`src/rtl/axi_read_arbiter_if.sv`:
```
// Bus bundle for axi_read_arbiter: NM flattened upstream AXI read ports plus one downstream read port.
// Modport slave is the arbiter's view; modport master is the view of the masters and downstream slave.
interface axi_read_arbiter_if #(
  parameter int NM = 2,
  parameter int IW = 2,
  parameter int AW = 6,
  parameter int DW = 32
);
  logic [NM-1:0]    S_AXI_ARVALID;
  logic [NM-1:0]    S_AXI_ARREADY;
  logic [NM*IW-1:0] S_AXI_ARID;
  logic [NM*AW-1:0] S_AXI_ARADDR;
  logic [NM*8-1:0]  S_AXI_ARLEN;
  logic [NM*3-1:0]  S_AXI_ARSIZE;
  logic [NM*2-1:0]  S_AXI_ARBURST;
  logic [NM-1:0]    S_AXI_RVALID;
  logic [NM-1:0]    S_AXI_RREADY;
  logic [IW-1:0]    S_AXI_RID;
  logic [DW-1:0]    S_AXI_RDATA;
  logic [1:0]       S_AXI_RRESP;
  logic             S_AXI_RLAST;

  logic             M_AXI_ARVALID;
  logic             M_AXI_ARREADY;
  logic [IW-1:0]    M_AXI_ARID;
  logic [AW-1:0]    M_AXI_ARADDR;
  logic [7:0]       M_AXI_ARLEN;
  logic [2:0]       M_AXI_ARSIZE;
  logic [1:0]       M_AXI_ARBURST;
  logic             M_AXI_RVALID;
  logic             M_AXI_RREADY;
  logic [IW-1:0]    M_AXI_RID;
  logic [DW-1:0]    M_AXI_RDATA;
  logic [1:0]       M_AXI_RRESP;
  logic             M_AXI_RLAST;

  modport slave (
    input  S_AXI_ARVALID, S_AXI_ARID, S_AXI_ARADDR, S_AXI_ARLEN, S_AXI_ARSIZE, S_AXI_ARBURST,
    input  S_AXI_RREADY,
    output S_AXI_ARREADY, S_AXI_RVALID, S_AXI_RID, S_AXI_RDATA, S_AXI_RRESP, S_AXI_RLAST,
    output M_AXI_ARVALID, M_AXI_ARID, M_AXI_ARADDR, M_AXI_ARLEN, M_AXI_ARSIZE, M_AXI_ARBURST,
    output M_AXI_RREADY,
    input  M_AXI_ARREADY, M_AXI_RVALID, M_AXI_RID, M_AXI_RDATA, M_AXI_RRESP, M_AXI_RLAST
  );

  modport master (
    output S_AXI_ARVALID, S_AXI_ARID, S_AXI_ARADDR, S_AXI_ARLEN, S_AXI_ARSIZE, S_AXI_ARBURST,
    output S_AXI_RREADY,
    input  S_AXI_ARREADY, S_AXI_RVALID, S_AXI_RID, S_AXI_RDATA, S_AXI_RRESP, S_AXI_RLAST,
    input  M_AXI_ARVALID, M_AXI_ARID, M_AXI_ARADDR, M_AXI_ARLEN, M_AXI_ARSIZE, M_AXI_ARBURST,
    input  M_AXI_RREADY,
    output M_AXI_ARREADY, M_AXI_RVALID, M_AXI_RID, M_AXI_RDATA, M_AXI_RRESP, M_AXI_RLAST
  );
endinterface

```
`src/rtl/axi_read_arbiter.sv`:
```
// Shares one AXI read port among NM masters, one burst outstanding, grant held until RLAST.
// Define AXI_RD_ARB_FIXED_PRIO_EN for fixed priority (lowest index wins); default is round-robin.
module axi_read_arbiter #(
  parameter int NM = 2,
  parameter int IW = 2,
  parameter int AW = 6,
  parameter int DW = 32
) (
  input  logic                   S_AXI_ACLK,
  input  logic                   S_AXI_ARESETN,
  axi_read_arbiter_if.slave      bus,
  output logic [$clog2(NM)-1:0]  o_grant,
  output logic                   o_busy,
  output logic                   o_err_rlast,
  output logic [1:0]             o_state
);
  localparam int GW = $clog2(NM);

  typedef enum logic [1:0] {ST_IDLE = 2'd0, ST_ADDR = 2'd1, ST_DATA = 2'd2} state_t;

  state_t        state_q, state_d;
  logic [GW-1:0] grant_q, grant_d;
  logic [GW-1:0] last_grant_q, last_grant_d;
  logic [7:0]    beat_q, beat_d;
  logic [7:0]    len_q, len_d;

  logic [GW-1:0] winner;
  logic [NM-1:0] grant_oh;
  logic [IW-1:0] sel_arid;
  logic [AW-1:0] sel_araddr;
  logic [7:0]    sel_arlen;
  logic [2:0]    sel_arsize;
  logic [1:0]    sel_arburst;
  logic          sel_rready;
  logic          ar_hs;
  logic          r_hs;

  always_comb begin
    winner = last_grant_q;
`ifdef AXI_RD_ARB_FIXED_PRIO_EN
    for (int i = NM - 1; i >= 0; i--) begin
      if (bus.S_AXI_ARVALID[i]) winner = GW'(i);
    end
`else
    // Walk the search order backwards so the first requester after last_grant is assigned last.
    for (int k = NM; k >= 1; k--) begin
      for (int i = 0; i < NM; i++) begin
        if (i == (int'(last_grant_q) + k) % NM && bus.S_AXI_ARVALID[i]) winner = GW'(i);
      end
    end
`endif
  end

  always_comb begin
    grant_oh    = '0;
    sel_arid    = '0;
    sel_araddr  = '0;
    sel_arlen   = '0;
    sel_arsize  = '0;
    sel_arburst = '0;
    sel_rready  = 1'b0;
    for (int i = 0; i < NM; i++) begin
      if (grant_q == GW'(i)) begin
        grant_oh[i] = 1'b1;
        sel_arid    = bus.S_AXI_ARID[i*IW +: IW];
        sel_araddr  = bus.S_AXI_ARADDR[i*AW +: AW];
        sel_arlen   = bus.S_AXI_ARLEN[i*8 +: 8];
        sel_arsize  = bus.S_AXI_ARSIZE[i*3 +: 3];
        sel_arburst = bus.S_AXI_ARBURST[i*2 +: 2];
        sel_rready  = bus.S_AXI_RREADY[i];
      end
    end
  end

  assign ar_hs = (state_q == ST_ADDR) && bus.M_AXI_ARREADY;
  assign r_hs  = (state_q == ST_DATA) && bus.M_AXI_RVALID && sel_rready;

  always_ff @(posedge S_AXI_ACLK or negedge S_AXI_ARESETN) begin
    if (!S_AXI_ARESETN) begin
      state_q      <= ST_IDLE;
      grant_q      <= '0;
      last_grant_q <= GW'(NM - 1);
      beat_q       <= '0;
      len_q        <= '0;
    end else begin
      state_q      <= state_d;
      grant_q      <= grant_d;
      last_grant_q <= last_grant_d;
      beat_q       <= beat_d;
      len_q        <= len_d;
    end
  end

  always_comb begin
    state_d      = state_q;
    grant_d      = grant_q;
    last_grant_d = last_grant_q;
    beat_d       = beat_q;
    len_d        = len_q;
    case (state_q)
      ST_IDLE: begin
        if (|bus.S_AXI_ARVALID) begin
          grant_d = winner;
          state_d = ST_ADDR;
        end
      end
      ST_ADDR: begin
        if (ar_hs) begin
          len_d   = sel_arlen;
          beat_d  = '0;
          state_d = ST_DATA;
        end
      end
      ST_DATA: begin
        // A miscounted burst still only ends on RLAST; the counter wraps if it overruns.
        if (r_hs) begin
          beat_d = beat_q + 8'd1;
          if (bus.M_AXI_RLAST) begin
            last_grant_d = grant_q;
            state_d      = ST_IDLE;
          end
        end
      end
      default: state_d = ST_IDLE;
    endcase
  end

  always_comb begin
    bus.M_AXI_ARVALID = (state_q == ST_ADDR);
    bus.S_AXI_ARREADY = ar_hs ? grant_oh : '0;
    bus.M_AXI_RREADY  = (state_q == ST_DATA) && sel_rready;
    bus.S_AXI_RVALID  = ((state_q == ST_DATA) && bus.M_AXI_RVALID) ? grant_oh : '0;
    o_err_rlast       = r_hs && ((beat_q == len_q) != bus.M_AXI_RLAST);
    o_busy            = (state_q != ST_IDLE);
    o_grant           = grant_q;
    o_state           = state_q;
  end

  assign bus.M_AXI_ARID    = sel_arid;
  assign bus.M_AXI_ARADDR  = sel_araddr;
  assign bus.M_AXI_ARLEN   = sel_arlen;
  assign bus.M_AXI_ARSIZE  = sel_arsize;
  assign bus.M_AXI_ARBURST = sel_arburst;
  assign bus.S_AXI_RID     = bus.M_AXI_RID;
  assign bus.S_AXI_RDATA   = bus.M_AXI_RDATA;
  assign bus.S_AXI_RRESP   = bus.M_AXI_RRESP;
  assign bus.S_AXI_RLAST   = bus.M_AXI_RLAST;
endmodule
```
`src/flat_wrapper.sv`:
```
// flat-port wrapper written by rule: the top's interface ports become plain ports
module axi_read_arbiter_flat 
#(
  parameter int NM = 2,
  parameter int IW = 2,
  parameter int AW = 6,
  parameter int DW = 32
)
  (S_AXI_ACLK, S_AXI_ARESETN, o_grant, o_busy, o_err_rlast, o_state, bus_S_AXI_ARVALID, bus_S_AXI_ARID, bus_S_AXI_ARADDR, bus_S_AXI_ARLEN, bus_S_AXI_ARSIZE, bus_S_AXI_ARBURST, bus_S_AXI_RREADY, bus_S_AXI_ARREADY, bus_S_AXI_RVALID, bus_S_AXI_RID, bus_S_AXI_RDATA, bus_S_AXI_RRESP, bus_S_AXI_RLAST, bus_M_AXI_ARVALID, bus_M_AXI_ARID, bus_M_AXI_ARADDR, bus_M_AXI_ARLEN, bus_M_AXI_ARSIZE, bus_M_AXI_ARBURST, bus_M_AXI_RREADY, bus_M_AXI_ARREADY, bus_M_AXI_RVALID, bus_M_AXI_RID, bus_M_AXI_RDATA, bus_M_AXI_RRESP, bus_M_AXI_RLAST);
  axi_read_arbiter_if #(.NM(NM), .IW(IW), .AW(AW), .DW(DW)) bus_i ();
  input  logic S_AXI_ACLK;
  input  logic S_AXI_ARESETN;
  output logic [$clog2(NM)-1:0] o_grant;
  output logic o_busy;
  output logic o_err_rlast;
  output logic [1:0] o_state;
  input wire logic [$bits(bus_i.S_AXI_ARVALID)-1:0] bus_S_AXI_ARVALID;
  input wire logic [$bits(bus_i.S_AXI_ARID)-1:0] bus_S_AXI_ARID;
  input wire logic [$bits(bus_i.S_AXI_ARADDR)-1:0] bus_S_AXI_ARADDR;
  input wire logic [$bits(bus_i.S_AXI_ARLEN)-1:0] bus_S_AXI_ARLEN;
  input wire logic [$bits(bus_i.S_AXI_ARSIZE)-1:0] bus_S_AXI_ARSIZE;
  input wire logic [$bits(bus_i.S_AXI_ARBURST)-1:0] bus_S_AXI_ARBURST;
  input wire logic [$bits(bus_i.S_AXI_RREADY)-1:0] bus_S_AXI_RREADY;
  output wire logic [$bits(bus_i.S_AXI_ARREADY)-1:0] bus_S_AXI_ARREADY;
  output wire logic [$bits(bus_i.S_AXI_RVALID)-1:0] bus_S_AXI_RVALID;
  output wire logic [$bits(bus_i.S_AXI_RID)-1:0] bus_S_AXI_RID;
  output wire logic [$bits(bus_i.S_AXI_RDATA)-1:0] bus_S_AXI_RDATA;
  output wire logic [$bits(bus_i.S_AXI_RRESP)-1:0] bus_S_AXI_RRESP;
  output wire logic [$bits(bus_i.S_AXI_RLAST)-1:0] bus_S_AXI_RLAST;
  output wire logic [$bits(bus_i.M_AXI_ARVALID)-1:0] bus_M_AXI_ARVALID;
  output wire logic [$bits(bus_i.M_AXI_ARID)-1:0] bus_M_AXI_ARID;
  output wire logic [$bits(bus_i.M_AXI_ARADDR)-1:0] bus_M_AXI_ARADDR;
  output wire logic [$bits(bus_i.M_AXI_ARLEN)-1:0] bus_M_AXI_ARLEN;
  output wire logic [$bits(bus_i.M_AXI_ARSIZE)-1:0] bus_M_AXI_ARSIZE;
  output wire logic [$bits(bus_i.M_AXI_ARBURST)-1:0] bus_M_AXI_ARBURST;
  output wire logic [$bits(bus_i.M_AXI_RREADY)-1:0] bus_M_AXI_RREADY;
  input wire logic [$bits(bus_i.M_AXI_ARREADY)-1:0] bus_M_AXI_ARREADY;
  input wire logic [$bits(bus_i.M_AXI_RVALID)-1:0] bus_M_AXI_RVALID;
  input wire logic [$bits(bus_i.M_AXI_RID)-1:0] bus_M_AXI_RID;
  input wire logic [$bits(bus_i.M_AXI_RDATA)-1:0] bus_M_AXI_RDATA;
  input wire logic [$bits(bus_i.M_AXI_RRESP)-1:0] bus_M_AXI_RRESP;
  input wire logic [$bits(bus_i.M_AXI_RLAST)-1:0] bus_M_AXI_RLAST;
  assign bus_i.S_AXI_ARVALID = bus_S_AXI_ARVALID;
  assign bus_i.S_AXI_ARID = bus_S_AXI_ARID;
  assign bus_i.S_AXI_ARADDR = bus_S_AXI_ARADDR;
  assign bus_i.S_AXI_ARLEN = bus_S_AXI_ARLEN;
  assign bus_i.S_AXI_ARSIZE = bus_S_AXI_ARSIZE;
  assign bus_i.S_AXI_ARBURST = bus_S_AXI_ARBURST;
  assign bus_i.S_AXI_RREADY = bus_S_AXI_RREADY;
  assign bus_S_AXI_ARREADY = bus_i.S_AXI_ARREADY;
  assign bus_S_AXI_RVALID = bus_i.S_AXI_RVALID;
  assign bus_S_AXI_RID = bus_i.S_AXI_RID;
  assign bus_S_AXI_RDATA = bus_i.S_AXI_RDATA;
  assign bus_S_AXI_RRESP = bus_i.S_AXI_RRESP;
  assign bus_S_AXI_RLAST = bus_i.S_AXI_RLAST;
  assign bus_M_AXI_ARVALID = bus_i.M_AXI_ARVALID;
  assign bus_M_AXI_ARID = bus_i.M_AXI_ARID;
  assign bus_M_AXI_ARADDR = bus_i.M_AXI_ARADDR;
  assign bus_M_AXI_ARLEN = bus_i.M_AXI_ARLEN;
  assign bus_M_AXI_ARSIZE = bus_i.M_AXI_ARSIZE;
  assign bus_M_AXI_ARBURST = bus_i.M_AXI_ARBURST;
  assign bus_M_AXI_RREADY = bus_i.M_AXI_RREADY;
  assign bus_i.M_AXI_ARREADY = bus_M_AXI_ARREADY;
  assign bus_i.M_AXI_RVALID = bus_M_AXI_RVALID;
  assign bus_i.M_AXI_RID = bus_M_AXI_RID;
  assign bus_i.M_AXI_RDATA = bus_M_AXI_RDATA;
  assign bus_i.M_AXI_RRESP = bus_M_AXI_RRESP;
  assign bus_i.M_AXI_RLAST = bus_M_AXI_RLAST;
  axi_read_arbiter #(.NM(NM), .IW(IW), .AW(AW), .DW(DW)) u_core (.S_AXI_ACLK(S_AXI_ACLK), .S_AXI_ARESETN(S_AXI_ARESETN), .bus(bus_i), .o_grant(o_grant), .o_busy(o_busy), .o_err_rlast(o_err_rlast), .o_state(o_state));
endmodule
```
`config.mk`:
```
export PLATFORM = ihp-sg13g2
export DESIGN_NAME = axi_read_arbiter_flat
export DESIGN_NICKNAME = d
export VERILOG_FILES = /design/src/rtl/axi_read_arbiter_if.sv /design/src/rtl/axi_read_arbiter.sv /design/src/flat_wrapper.sv
export SDC_FILE = /design/constraint.sdc
export NUM_CORES = 1
export LEC_CHECK = 0
export BUFFER_PORTS_ARGS = -buffer_cell sg13g2_buf_4
export CORE_MARGIN = 35
export CORE_UTILIZATION = 35
export CTS_BUF_LIST = sg13g2_buf_4
export DETAILED_ROUTE_END_ITERATION = 16
export PLACE_DENSITY = 0.75
export SETUP_SLACK_MARGIN = 0.2
export SLEW_MARGIN = 15
export SYNTH_ARGS = -nofsm -noshare
export SYNTH_HDL_FRONTEND = slang
export SYNTH_SLANG_ARGS = --single-unit
```
`constraint.sdc`:
```
create_clock -name S_AXI_ACLK -period 1.5 [get_ports S_AXI_ACLK]
set_input_delay 0.075 -clock S_AXI_ACLK [delete_from_list [all_inputs] [get_ports S_AXI_ACLK]]
set_output_delay 0.075 -clock S_AXI_ACLK [all_outputs]
set_load 0.01 [all_outputs]
```
-- Yosys cells after proc, flatten, opt, wreduce, memory -nomap -nowiden
Cells that the tools add are included.
- output and inout bits: 69
- bits of input ports: 87
- bits in registers: 20
- logic and storage cells: 62
- bitwise operators: 2
- multiplexer cells: 22
- add/subtract/negate cells: 3
- equal/unequal tests: 10
- reductions and logical operators: 20
- operator list (operator ; count):
    $logic_not A32 Y1 ; 2
    $mux W8 ; 3
    $mux W2 ; 8
    $pmux W8 S2 ; 1
    $logic_and A1 B1 Y1 ; 9
    $add A8 B1 Y8 const B ; 1
    $eq A8 B8 Y1 ; 1
    $mux W1 ; 7
    $mux W6 ; 1
    $ne A2 B1 Y1 const B ; 3
    $pmux W2 S3 ; 1
    $reduce_and A3 Y1 ; 2
    $eq A2 B2 Y1 const A ; 2
    $reduce_and A2 Y1 ; 2
    $reduce_and A4 Y1 ; 1
    $reduce_bool A2 Y1 ; 2
    $mux W3 ; 1
    $add A1 B1 Y1 const B ; 2
    $and A1 B1 Y1 const A ; 2
    $eq A2 B1 Y1 const B ; 1
    $eq A2 B2 Y1 const B ; 1
    $logic_not A2 Y1 ; 1
    $ne A2 B2 Y1 const B ; 1
    $reduce_or A2 Y1 ; 1
    $ne A1 B1 Y1 ; 1

-- Longest topological paths before layout
Gate-level depths: netlist of run 1.
- word-level depth: 8
- mapped depth: 5
- mapped depth without buffers: 4

-- Worst setup path after synthesis of run 1
Ideal clock, no wire load.
- path type: reg2reg
- from: register u_core.state_q[0], in the netlist u_core.o_state[0]
- to: register u_core.len_q[3]
- library setup time: 0.122 ns
- required time: 1.378 ns
- period minus slack after synthesis: 1.081 ns
- arrival time: 0.959 ns
- cell stages (with the launch flop): 6
- slack: 0.419 ns
- cells stage by stage: dfrbpq_1 nor2b_1 and2_1 buf_1 buf_2 mux2_1
- cells in the longest elaborated chain, start to end: 3
- ends and longest elaborated chain (item ; RTL line ; source):
    start, declared ; axi_read_arbiter.sv:21 ; state_t state_q, state_d;
    start signal, assigned ; axi_read_arbiter.sv:86 ; state_q <= state_d;
    $eq A2 B1 Y1 (*) ; n/a ;
    via bus_M_AXI_ARVALID ; flat_wrapper.sv:30 ; output wire logic [$bits(bus_i.M_AXI_ARVALID)-1:0] bus_M_AXI_ARVALID;
    $logic_and A1 B1 Y1 ; axi_read_arbiter.sv:75 ; assign ar_hs = (state_q == ST_ADDR) && bus.M_AXI_ARREADY;
    $reduce_and A2 Y1 (no source line) (*) ; n/a ;
    end signal, assigned ; axi_read_arbiter.sv:90 ; len_q <= len_d;
    end, declared ; axi_read_arbiter.sv:25 ; logic [7:0] len_q, len_d;
The timed path passes the listed nets; every way through them passes the cells marked *.
A chain may end at the register's enable or synchronous reset.

-- Worst setup path in the final report of run 1
- from: register u_core.state_q[0], in the netlist u_core.o_state[0]
- to: output port o_err_rlast
- cells in the longest elaborated chain, start to end: 4
- ends and longest elaborated chain (item ; RTL line ; source):
    $eq A2 B2 Y1 ; axi_read_arbiter.sv:76 ; assign r_hs = (state_q == ST_DATA) && bus.M_AXI_RVALID && sel_rready;
    $logic_and A1 B1 Y1 (2 in series) ; axi_read_arbiter.sv:76 ;
    $logic_and A1 B1 Y1 ; axi_read_arbiter.sv:133 ; o_err_rlast = r_hs && ((beat_q == len_q) != bus.M_AXI_RLAST);
    end, declared ; flat_wrapper.sv:15 ; output logic o_err_rlast;
No other way between the ends.

==> Flow_metrics.wiki, run 1 <==
{| class="wikitable"
! Metric !! Value
|-
| Avg Synthesized Cell Area || 15.9 um^2
|-
| Most common cell after layout, fill and taps aside || sg13g2_buf_4
|-
| Run status || complete, no violations
|-
| FF+latch count, synth || 20
|-
| Total inserted antenna cells || 0
|-
| Comb power frac || 44.9%
|-
| Clock insertion delay at the later pin of the skew report || 0.18 ns
|-
| Combined area of the multi-input logic cells || 1240 um^2
|-
| Number of clock buffers inserted by TritonCTS || 5
|-
| Remaining global-route overflow || 0
|-
| TritonCTS clock tree || done
|-
| Fraction of power consumed by sequential logic || 45.1%
|-
| Type of the worst setup path || flip-flop to output port
|-
| Worst Path Max Fanout || 8
|-
| Worst-path clk slew || 0.04 ns
|-
| Growth of design area from synthesis to finish || 39.7%
|-
| Power consumption || 2.37 mW
|-
| Num Clock Sinks || 20
|-
| Die area || 24,200 um^2
|-
| Number of I/O port buffers || 83
|-
| Global placer's final weighted congestion || 0.606
|-
| Peak clock frequency supported by timing || 822 MHz
|-
| Total wire length || 7560 um
|-
| Pins over their fanout limit || 0
|-
| Simple-gate portion of the synthesized area || 14.1%
|-
| Critical path, cell by cell || nand3b_1 -> nand2b_2 -> nor2_1 -> mux2_1 -> buf_4
|-
| Switching Share || 26.5%
|-
| Nets@finish || 303
|-
| Final number of setup-violating endpoints || 0
|-
| Proportion of synthesized chip area in sequential cells || 38.3%
|-
| Final Slew Violations || 0
|-
| Static Leak || 232 nW
|-
| Core Footprint || 6780 um^2
|-
| Setup TNS Final || 0 ns
|-
| Die Height || 156 um
|-
| Kind of end point of the critical path || output port
|-
| Dominant combinational cell family by area after synthesis || multiplexers
|-
| Internal power || 1.74 mW
|-
| Area after detailed placement || 3490 um^2
|-
| Number of buffers between clock root and the deepest sink || 2
|-
| I/O Pins || 156
|-
| Number of nets in the synthesized netlist || 248
|-
| Number of antenna violations at the first check in global routing || 0
|-
| Final standard cell utilization of the core || 52.7%
|-
| Clock root buffer master || sg13g2_buf_4
|-
| Final-layout fill cell count || 382
|-
| Overall Global Routing Usage || 4.17%
|-
| Actual slew at the worst max-slew pin || 0.281 ns
|-
| Detailed Place HPWL || 6710 um
|-
| Most used cells in the layout excluding fill and tap cells || sg13g2_buf_4 (88), sg13g2_mux2_1 (32), sg13g2_dfrbpq_1 (20)
|-
| Number of antenna-violating nets in the routed design || 0
|-
| Complex-gate fraction of the synthesized area || 4.75%
|-
| Fraction of power consumed by the clock network || 10.0%
|-
| Number of vias in the routed layout || 1,182
|-
| Number of distinct library cells after synthesis || 25
|-
| Post-layout instance area || 3580 um^2
|-
| Number of design-rule violations left by the first detailed-router iteration || 19
|-
| X dimension of the die || 156 um
|-
| Final min period || 1.22 ns
|-
| Wirelength per Cell || 35.3 um
|-
| Number of global-route vias before repair || 1,347
|-
| Unrepaired setup endpoints after global routing || true
|-
| Worst-path cell with the longest stage delay || sg13g2_dfrbpq_1
|-
| Initial cell density of the core || 37.7%
|-
| Warnings, synthesis || 1
|-
| Type of the most critical hold path || input pin to flip-flop
|-
| Total power divided by cell area || 664 nW/um^2
|-
| Wire length of the first global-routing pass || 10,500 um
|-
| Row Count || 21
|-
| Critical path arrival || 1.14 ns
|-
| Max-slew headroom at the worst pin || 88.8%
|-
| Count of final hold-check violations || 0
|-
| Cell family with the largest share of critical-path delay || simple AND/OR/NAND/NOR gates
|-
| Mux share of post-synthesis cell area || 23.5%
|-
| Net switching component of the power || 630 uW
|-
| Period utilisation layout || 81.1%
|-
| Worst supply voltage drop on vdd || 6320 uV
|-
| Xor/xnor share of the synthesized area || 5.67%
|-
| Worst Skew || 0.00368 ns
|-
| DRC errors left || 0
|-
| TritonRoute pass-1 iters || 4
|-
| Post-synthesis instance area || 2560 um^2
|-
| Most used flip-flop cell after synthesis || sg13g2_dfrbpq_1
|-
| Stage delay of the slowest cell on the critical path || 0.24 ns
|-
| Number of vias per cell after detailed routing || 5.52
|-
| Maximum number of pins on one net before global-route repair || 9
|-
| Ratio of cells with drive above 1 in the final layout || 43.5%
|-
| Area occupied by registers || 980 um^2
|-
| Gate count after technology mapping || 161
|-
| Hold_buf cts || 0
|-
| Count of buffer and inverter cells on the critical path || 1
|-
| Critical path data required time || 1.42 ns
|-
| Max-cap violations || 0
|-
| CTS HTree Levels || 2
|-
| Launching element type of the critical path || flip-flop
|-
| Tap cells || 0
|}
## area by class of cell
type,instances,share of cell area [%]
clock buffers,5,2.03
inverters,5,0.761
multi-input cells,94,34.6
flip-flops and latches,20,27.4
repair buffers,90,35.2
## state kept, by name (all words and copies together) (netlist names)
| register | count |
|---|---|
| u_core.beat_q | 8 |
| u_core.len_q | 8 |
| u_core.o_grant | 1 |
| u_core.last_grant_q | 1 |
| u_core.o_state | 2 |
## per-layer routing
metal	GRT usage [%]	routed length (um)	vias to the layer above
Metal1	-	-	635
Metal2	9.03	3790	532
Metal3	7.72	3720	15
Metal4	0.0551	50	0
Metal5	0	0	-
## power by group through the flow
stage	Clock, mW	Sequential [mW]	Combinational, mW
after detailed placement	0	1.08	1.07
after global routing	0.261	1.09	1.15
after CTS	0.241	1.07	1.08
final	0.238	1.07	1.07
after floorplan	0	1.05	0.643
after global placement	0	1.08	1.07
## metrics by stage
stage          std cells  worst slack (ns)  hold slack (ns)
2_1_floorplan        161             0.419            0.172
3_3_place_gp         209             0.346            0.150
3_5_place_dp         209             0.347            0.150
4_1_cts              214             0.235           0.0808
5_1_grt              214             0.186           0.0732
6_report             214             0.284           0.0859
## cell usage after synthesis (2+ instances only)
master | number | area share, %
sg13g2_nor2b_1 | 4 | 1.4
sg13g2_and2_1 | 3 | 1.1
sg13g2_a21oi_1 | 4 | 1.4
sg13g2_nor3_1 | 2 | 0.71
sg13g2_buf_1 | 39 | 11
sg13g2_o21ai_1 | 8 | 2.8
sg13g2_mux2_1 | 32 | 23
sg13g2_or3_1 | 3 | 1.5
sg13g2_nand2_1 | 2 | 0.57
sg13g2_inv_1 | 5 | 1.1
sg13g2_nand4_1 | 6 | 2.6
sg13g2_buf_2 | 2 | 0.71
sg13g2_dfrbpq_1 | 20 | 38
sg13g2_nand3_1 | 5 | 1.8
sg13g2_xnor2_1 | 9 | 5.1
sg13g2_nor2_1 | 8 | 2.3
## logic make-up after synthesis
logic type,after synthesis
AOI/OAI and AO/OA,13
buffers and inverters,47
DFF,20
xor gates and xnor gates,10
and+or+nand+nor,38
muxes,33
## path summary, 6_finish.rpt
path	from	endpoint	slack, ns	cells past startpoint
max in group asynchronous	S_AXI_ARESETN	u_core.len_q[6]$_DFFE_PN0P_	1.11	2
hold / removal	bus_S_AXI_ARVALID[1]	u_core.o_grant$_DFFE_PN0P_	0.09	3
min in group asynchronous	S_AXI_ARESETN	u_core.beat_q[3]$_DFFE_PN0P_	0.10	1
setup / recovery	u_core.o_state[0]$_DFFE_PN0P_	o_err_rlast	0.28	5
setup reg to reg	u_core.o_state[0]$_DFFE_PN0P_	u_core.len_q[1]$_DFFE_PN0P_	0.33	4
hold reg to reg	u_core.last_grant_q$_DFFE_PN1P_	u_core.last_grant_q$_DFFE_PN1P_	0.32	1
## timing repair
action / CTS / global route
setup buffers: 0 / 0
hold endpoints to repair: 0 / 0
resized for setup: 0 / 3
setup endpoints to repair: 0 / 9
## worst min-delay path: cells and delay by family
kind	cells	cell delay (ns)
AOI/OAI and AO/OA	2	0.10
buffers and inverters	1	0.06
No activity file was read; power rests on OpenSTA's default activity.
==> run 2, diff against run 1 <==
--- a/config.mk
+++ b/config.mk
@@ -5,12 +5,13 @@
 export SDC_FILE = /design/constraint.sdc
 export NUM_CORES = 1
 export LEC_CHECK = 0
+export ABC_AREA = 1
 export BUFFER_PORTS_ARGS = -buffer_cell sg13g2_buf_4
 export CORE_MARGIN = 35
 export CORE_UTILIZATION = 35
 export CTS_BUF_LIST = sg13g2_buf_4
 export DETAILED_ROUTE_END_ITERATION = 16
-export PLACE_DENSITY = 0.75
+export PLACE_DENSITY = 0.77
 export SETUP_SLACK_MARGIN = 0.2
 export SLEW_MARGIN = 15
 export SYNTH_ARGS = -nofsm -noshare
==> constraint.sdc (replaced) <==
create_clock -name S_AXI_ACLK -period 1.04 [get_ports S_AXI_ACLK]
set_input_delay 0.052 -clock S_AXI_ACLK [delete_from_list [all_inputs] [get_ports S_AXI_ACLK]]
set_output_delay 0.052 -clock S_AXI_ACLK [all_outputs]
set_load 0.01 [all_outputs]
==> run 2 against run 1 <==
  * The run now ends with negative setup slack unresolved
  * Critical path depth up 4
  * Clock power up 56%
  * Sequential power up 64%
  * Sequential share of layout area down 4.0 points
  * Register-to-register slack worse by 0.32 ns
  * First-iteration DRC count rose to 2.9 times the previous value
  * Global-route usage up 0.32 points
  * Cell area up 19%
  * Critical path type unchanged
  * Critical endpoint unchanged
  * Largest power group is now combinational logic
==> Flow_metrics.wiki, run 2 <==
{| class="wikitable"
! Metric !! Value
|-
| Run status || finished with violations
|-
| Violations in the final reports || negative setup slack
|-
| Number of vias in the routed layout || 1,445
|-
| Hold_sp || bus_M_AXI_ARREADY
|-
| Count of final hold-check violations || 0
|-
| Overall Global Routing Usage || 4.49%
|-
| Worst-path clk slew || 0.05 ns
|-
| Warnings, synthesis || 1
|-
| Total wire length || 8670 um
|-
| Critical path arrival || 1.00 ns
|-
| Pins over their fanout limit || 0
|-
| Leading cell type by number of instances after synthesis || sg13g2_buf_1
|-
| Number of vias per cell after detailed routing || 5.31
|-
| Maximum number of pins on one net before global-route repair || 9
|-
| Peak clock frequency supported by timing || 953 MHz
|-
| Cell type with the largest total area after synthesis || sg13g2_dfrbpq_1
|-
| Number of I/O port buffers || 83
|-
| Most used cells in the layout excluding fill and tap cells || sg13g2_buf_4 (85), sg13g2_mux2_1 (29), sg13g2_buf_1 (27)
|-
| DRC errors left || 0
|-
| Worst R2R Setup Slack || 0.01 ns
|-
| Die Height || 157 um
|-
| Wire length of the first global-routing pass || 11,600 um
|-
| Wirelength per Cell || 31.9 um
|-
| Die area || 24,700 um^2
|-
| FF+latch count, synth || 20
|-
| Actual slew at the worst max-slew pin || 0.227 ns
|-
| Combined area of the multi-input logic cells || 1310 um^2
|-
| Final number of setup-violating endpoints || 1
|-
| Gate count after technology mapping || 181
|-
| Most used flip-flop cell after synthesis || sg13g2_dfrbpq_1
|-
| Routed wl Metal3 || 4490 um
|-
| Total inserted antenna cells || 0
|-
| CTS HTree Levels || 2
|-
| Number of buffers between clock root and the deepest sink || 2
|-
| Worst Skew || 0.00843 ns
|-
| Depth of the worst register-to-register path || 10
|-
| Number of global-route vias before repair || 1,477
|-
| Area share of the leading cell type in the synthesized netlist || 36.8%
|-
| Num Clock Sinks || 20
|-
| Total power divided by cell area || 1050 nW/um^2
|-
| Power consumption || 4.48 mW
|-
| Final min period || 1.05 ns
|-
| Ratio of cells with drive above 1 in the final layout || 54.8%
|-
| Global placer's final weighted congestion || 0.610
|-
| Cell types occupying the most area after synthesis || sg13g2_dfrbpq_1 (37%), sg13g2_mux2_1 (20%), sg13g2_buf_1 (10%), sg13g2_nand2_1 (4.9%), sg13g2_xnor2_1 (4.4%)
|-
| Number of antenna violations at the first check in global routing || 0
|-
| Sum of Metal4 wire segment lengths after detailed routing || 239 um
|-
| Max-cap violations || 0
|-
| Number of distinct library cells after synthesis || 22
|-
| Number of design-rule violations left by the first detailed-router iteration || 55
|-
| Tap cells || 0
|-
| Critical path data required time || 0.99 ns
|-
| Clock insertion delay at the later pin of the skew report || 0.19 ns
|-
| Launching element type of the critical path || flip-flop
|-
| Post-synthesis instance area || 2660 um^2
|-
| Detailed Place HPWL || 6910 um
|-
| Worst Path Max Fanout || 5
|-
| Type of the most critical hold path || input pin to flip-flop
|-
| Start of the worst register-to-register path || u_core.o_grant$_DFFE_PN0P_
|-
| I/O Pins || 156
|-
| Unrepaired setup endpoints after global routing || true
|-
| Wire length on Metal2 || 3940 um
|-
| Growth of design area from synthesis to finish || 60.1%
|-
| Worst setup path startpoint || u_core.o_grant$_DFFE_PN0P_
|-
| Kind of end point of the critical path || output port
|-
| Setup WS post-layout || -0.00888 ns
|-
| Clock root buffer master || sg13g2_buf_4
|-
| Static Leak || 231 nW
|-
| Number of cells on the worst hold path || 2
|-
| Worst supply voltage drop on vdd || 5250 uV
|-
| Area occupied by registers || 1000 um^2
|-
| Max-slew headroom at the worst pin || 90.9%
|-
| Final standard cell utilization of the core || 59.0%
|-
| Type of the worst setup path || flip-flop to output port
|-
| Proportion of synthesized chip area in sequential cells || 36.8%
|-
| Period utilisation layout || 101%
|-
| Row Count || 22
|-
| Most common cell after layout, fill and taps aside || sg13g2_buf_4
|-
| Remaining global-route overflow || 0
|-
| Avg Synthesized Cell Area || 14.7 um^2
|-
| Core Footprint || 7220 um^2
|-
| TritonCTS clock tree || done
|-
| Hold-critical path endpoint || u_core.o_state[0]$_DFFE_PN0P_
|-
| TritonRoute pass-1 iters || 4
|-
| X dimension of the die || 157 um
|-
| Initial cell density of the core || 36.9%
|-
| Nets@finish || 358
|-
| Final Slew Violations || 0
|-
| Hold_buf cts || 0
|-
| Endpoint of the worst-slack reg-to-reg timing path || u_core.beat_q[6]$_DFFE_PN0P_
|-
| Most used standard cells in the synthesized netlist || sg13g2_buf_1 (37), sg13g2_mux2_1 (29), sg13g2_dfrbpq_1 (20)
|-
| Final-layout fill cell count || 374
|-
| Number of nets in the synthesized netlist || 268
|-
| Number of antenna-violating nets in the routed design || 0
|-
| Number of clock buffers inserted by TritonCTS || 5
|}
-- run 2: logic make-up (layout without fill, tap and decap cells) --
kind of cell / Yosys count / in the layout / synth area share (%)
flops: 20 / 20 / 36.8
xor+xnor: 8 / 8 / 4.36
mux: 29 / 29 / 19.8
simple gates: 50 / 50 / 16.6
compound gates: 16 / 16 / 5.45
buf+inv: 58 / 149 / 17.0
-- run 2: critical path: stages, from the launching register on --
cell	delay [ns]
sg13g2_dfrbpq_2	0.24
sg13g2_inv_8	0.03
sg13g2_nand2_2	0.06
sg13g2_nand2_2	0.04
sg13g2_nand3_1	0.10
sg13g2_buf_1	0.10
sg13g2_inv_2	0.04
sg13g2_nand2_2	0.05
sg13g2_nor2_2	0.07
sg13g2_buf_8	0.09
-- run 2: layout make-up --
type	instances	area share (%)
clock inverter	3	0.383
inverter	17	2.68
timing repair buffer	124	41.0
multi-input combinational	103	30.8
clock buffer	5	1.70
sequential	20	23.4
-- run 2: power breakdown --
group	total (mW)	internal, mW	switching (mW)
Sequential	1.75	1.56	0.195
Combinational	2.36	1.42	0.937
Clock	0.372	0.186	0.186
-- run 2: worst max path at each step --
stage / slack (ns) / endpoint
3_3_place_gp: 0.08 / bus_M_AXI_ARADDR[5]
4_1_cts: 0.02 / u_core.beat_q[3]$_DFFE_PN0P_
3_5_place_dp: 0.06 / u_core.beat_q[4]$_DFFE_PN0P_
6_report: -0.009 / o_err_rlast
5_1_grt: -0.08 / o_err_rlast
2_1_floorplan: 0.10 / u_core.beat_q[7]$_DFFE_PN0P_
-- run 2: metrics by stage --
| stage | hold WS, ns | std cells | instance area, um^2 | setup WS (ns) | TNS [ns] |
|---|---|---|---|---|---|
| after floorplan | 0.133 | 181 | 2670 | 0.103 | 0 |
| after global placement | 0.104 | 234 | 3630 | 0.0811 | 0 |
| after detailed placement | 0.104 | 234 | 3630 | 0.0551 | 0 |
| after CTS | 0.00587 | 265 | 4100 | 0.0200 | 0 |
| after global routing | 0.00154 | 272 | 4270 | -0.0785 | -0.587 |
| final | 0.0131 | 272 | 4270 | -0.00888 | -0.00888 |
-- run 2: repair_timing --
item                       CTS  global route
setup endpoints to repair   45            46
setup buffers               23             7
gates resized for setup     44            19
pin swaps                   12            11
-- run 2: per-layer routing --
metal | global-route usage [%] | vias to the layer above | part of all wire (%)
Metal4 | 0.236 | 0 | 2.8
Metal3 | 8.74 | 57 | 52
Metal2 | 9.00 | 643 | 45
Metal1 | - | 745 | -
Metal5 | 0 | - | 0
==> run 3, diff against run 2 <==
--- a/config.mk
+++ b/config.mk
@@ -6,6 +6,7 @@
 export NUM_CORES = 1
 export LEC_CHECK = 0
 export ABC_AREA = 1
+export ABC_CLOCK_PERIOD_IN_PS = 900
 export BUFFER_PORTS_ARGS = -buffer_cell sg13g2_buf_4
 export CORE_MARGIN = 35
 export CORE_UTILIZATION = 35
==> constraint.sdc (replaced) <==
create_clock -name S_AXI_ACLK -period 0.9 [get_ports S_AXI_ACLK]
set_input_delay 0.045 -clock S_AXI_ACLK [delete_from_list [all_inputs] [get_ports S_AXI_ACLK]]
set_output_delay 0.045 -clock S_AXI_ACLK [all_outputs]
set_load 0.01 [all_outputs]
==> run 3 against run 2 <==
  * The flow still finishes with violations (negative setup slack)
  * Wire length up 7.5%
  * Combinational power up 51%
  * Clock skew down 0.0028 ns
  * Worst hold slack lost 0.0024 ns
  * Non-clock buffer count grew 28
  * Register-to-register slack got worse by 0.17 ns
  * Sequential share of layout area down 2.4 points
  * Cell count up 10%
  * Critical endpoint is now u_core.o_state[0]$_DFFE_PN0P_
  * Largest power group unchanged
==> Flow_metrics.wiki, run 3 (synthesized netlist as in run 2, its figures left out) <==
{| class="wikitable"
! Metric !! Value
|-
| Run status || finished with violations
|-
| Violations in the final reports || negative setup slack
|-
| Final number of setup-violating endpoints || 47
|-
| Worst supply voltage drop on vdd || 14,300 uV
|-
| Core Footprint || 7220 um^2
|-
| Cell family with the largest share of critical-path delay || buffers and inverters
|-
| Count of final hold-check violations || 0
|-
| Number of buffers between clock root and the deepest sink || 2
|-
| Hold_sp || bus_M_AXI_ARREADY
|-
| Number of vias in the routed layout || 1,516
|-
| CTS HTree Levels || 2
|-
| Actual slew at the worst max-slew pin || 0.226 ns
|-
| Worst-path cell with the longest stage delay || sg13g2_dfrbpq_2
|-
| Post-layout instance area || 4690 um^2
|-
| Count of buffer and inverter cells on the critical path || 9
|-
| Num Clock Sinks || 20
|-
| Launching element type of the critical path || flip-flop
|-
| Total power divided by cell area || 1270 nW/um^2
|-
| Final Slew Violations || 0
|-
| Critical path, cell by cell || inv_2 -> buf_2 -> nand2_2 -> buf_1 -> buf_1 -> buf_1 -> buf_1 -> buf_1 -> buf_2 -> buf_2 -> o21ai_1
|-
| Clock insertion delay at the later pin of the skew report || 0.19 ns
|-
| Overall Global Routing Usage || 4.75%
|-
| Worst R2R Setup Slack || -0.16 ns
|-
| Number of I/O port buffers || 83
|-
| DRC errors left || 0
|-
| Tap cells || 0
|-
| Area after detailed placement || 3730 um^2
|-
| Depth of the worst register-to-register path || 11
|-
| Setup WS post-layout || -0.155 ns
|-
| Static Leak || 218 nW
|-
| Hold-critical path endpoint || u_core.o_state[0]$_DFFE_PN0P_
|-
| Ratio of cells with drive above 1 in the final layout || 55.0%
|-
| Worst Path Max Fanout || 2
|-
| TritonCTS clock tree || done
|-
| Total inserted antenna cells || 0
|-
| Endpoint of the worst-slack reg-to-reg timing path || u_core.o_state[0]$_DFFE_PN0P_
|-
| Type of the most critical hold path || input pin to flip-flop
|-
| Wire length of the first global-routing pass || 12,500 um
|-
| Critical path data required time || 0.96 ns
|-
| Die area || 24,700 um^2
|-
| Worst-path clk slew || 0.04 ns
|-
| Peak clock frequency supported by timing || 948 MHz
|-
| Wirelength per Cell || 31.0 um
|-
| Setup WS pre-CTS || -0.118 ns
|-
| Cell type with the highest occurrence count on the critical path || sg13g2_buf_1
|-
| Start of the worst register-to-register path || u_core.o_state[1]$_DFFE_PN0P_
|-
| Worst hold slack || 0.0107 ns
|-
| Unrepaired setup endpoints after global routing || true
|-
| Period utilisation layout || 117%
|-
| Kind of end point of the critical path || flip-flop
|-
| Number of cells on the worst hold path || 2
|-
| Worst setup path startpoint || u_core.o_state[1]$_DFFE_PN0P_
|-
| Area occupied by registers || 985 um^2
|-
| Number of antenna-violating nets in the routed design || 0
|-
| Maximum number of pins on one net before global-route repair || 9
|-
| Combined area of the multi-input logic cells || 1330 um^2
|-
| Worst Skew || 0.00560 ns
|-
| Final min period || 1.06 ns
|-
| Number of global-route vias before repair || 1,605
|-
| Most common cell after layout, fill and taps aside || sg13g2_buf_4
|-
| Nets@finish || 386
|-
| TritonRoute pass-1 iters || 4
|-
| Critical path arrival || 1.12 ns
|-
| Global placer's final weighted congestion || 0.587
|-
| Total wire length || 9310 um
|-
| Number of vias per cell after detailed routing || 5.05
|-
| Number of antenna violations at the first check in global routing || 0
|-
| X dimension of the die || 157 um
|-
| Clock root buffer master || sg13g2_buf_4
|-
| Pins over their fanout limit || 0
|-
| I/O Pins || 156
|-
| Max-slew headroom at the worst pin || 91.0%
|-
| Detailed Place HPWL || 7030 um
|-
| Growth of design area from synthesis to finish || 76.2%
|-
| Row Count || 22
|-
| Stage delay of the slowest cell on the critical path || 0.19 ns
|-
| Number of design-rule violations left by the first detailed-router iteration || 106
|-
| Initial cell density of the core || 36.9%
|-
| Die Height || 157 um
|-
| Final-layout fill cell count || 328
|-
| Most used cells in the layout excluding fill and tap cells || sg13g2_buf_4 (83), sg13g2_buf_1 (36), sg13g2_mux2_1 (29)
|-
| Remaining global-route overflow || 0
|-
| Hold_buf cts || 0
|-
| Max-cap violations || 0
|-
| Number of clock buffers inserted by TritonCTS || 5
|-
| Type of the worst setup path || flip-flop to flip-flop
|}
[run 3: worst max path at each step]
stage | end | slack, ns | cells past startpoint
after detailed placement | u_core.beat_q[7]$_DFFE_PN0P_ | -0.12 | 7
final | u_core.o_state[0]$_DFFE_PN0P_ | -0.16 | 11
after global routing | o_err_rlast | -0.21 | 8
after CTS | o_err_rlast | -0.11 | 8
after floorplan | u_core.beat_q[7]$_DFFE_PN0P_ | -0.04 | 9
after global placement | bus_M_AXI_ARBURST[1] | -0.04 | 4
[run 3: what timing repair did]
action                     in CTS  in global routing
pin swaps                       8                 10
setup endpoints to repair      49                 51
setup buffers                  33                 12
cloned                          0                  0
resized for setup              57                 26
[run 3: layout make-up]
class	instances	share of cell area, %
inverter	17	2.51
sequential	20	21.0
clock buffer	5	1.55
clock inverter	3	0.348
multi-input combinational	103	28.4
timing repair buffer	152	46.2
[run 3: metrics by stage]
stage               std cells  power (mW)  util [%]  setup TNS (ns)
CTS                       288        5.42      61.1           -1.83
global placement          247        4.11      51.7          -0.434
detailed placement        247        4.16      51.7           -1.18
floorplan                 181        3.31         -         -0.0370
finish                    300        5.95      64.9           -4.09
global route              300        6.22      64.9           -6.19
[run 3: per-layer routing]
| metal | GRT usage [%] | vias to the layer above | wire length [um] |
|---|---|---|---|
| Metal5 | 0 | - | 0 |
| Metal4 | 0.127 | 0 | 267 |
| Metal3 | 8.28 | 51 | 4190 |
| Metal2 | 10.9 | 662 | 4860 |
| Metal1 | - | 803 | - |
[run 3: worst register-to-register path, stage delays in order, from the launching register on]
cell and delay (ns):
sg13g2_dfrbpq_2 0.19, sg13g2_inv_2 0.03, sg13g2_buf_2 0.07, sg13g2_nand2_2 0.07, sg13g2_buf_1 0.08, sg13g2_buf_1 0.06, sg13g2_buf_1 0.06, sg13g2_buf_1 0.06
sg13g2_buf_1 0.06, sg13g2_buf_2 0.07, sg13g2_buf_2 0.08, sg13g2_o21ai_1 0.09
[run 3: where the power goes]
part / internal [mW] / total (mW) / switching (mW)
combinational: 2.23 / 3.56 / 1.33
sequential: 1.77 / 1.97 / 0.200
clock: 0.214 / 0.422 / 0.207
total: 4.21 / 5.95 / 1.73
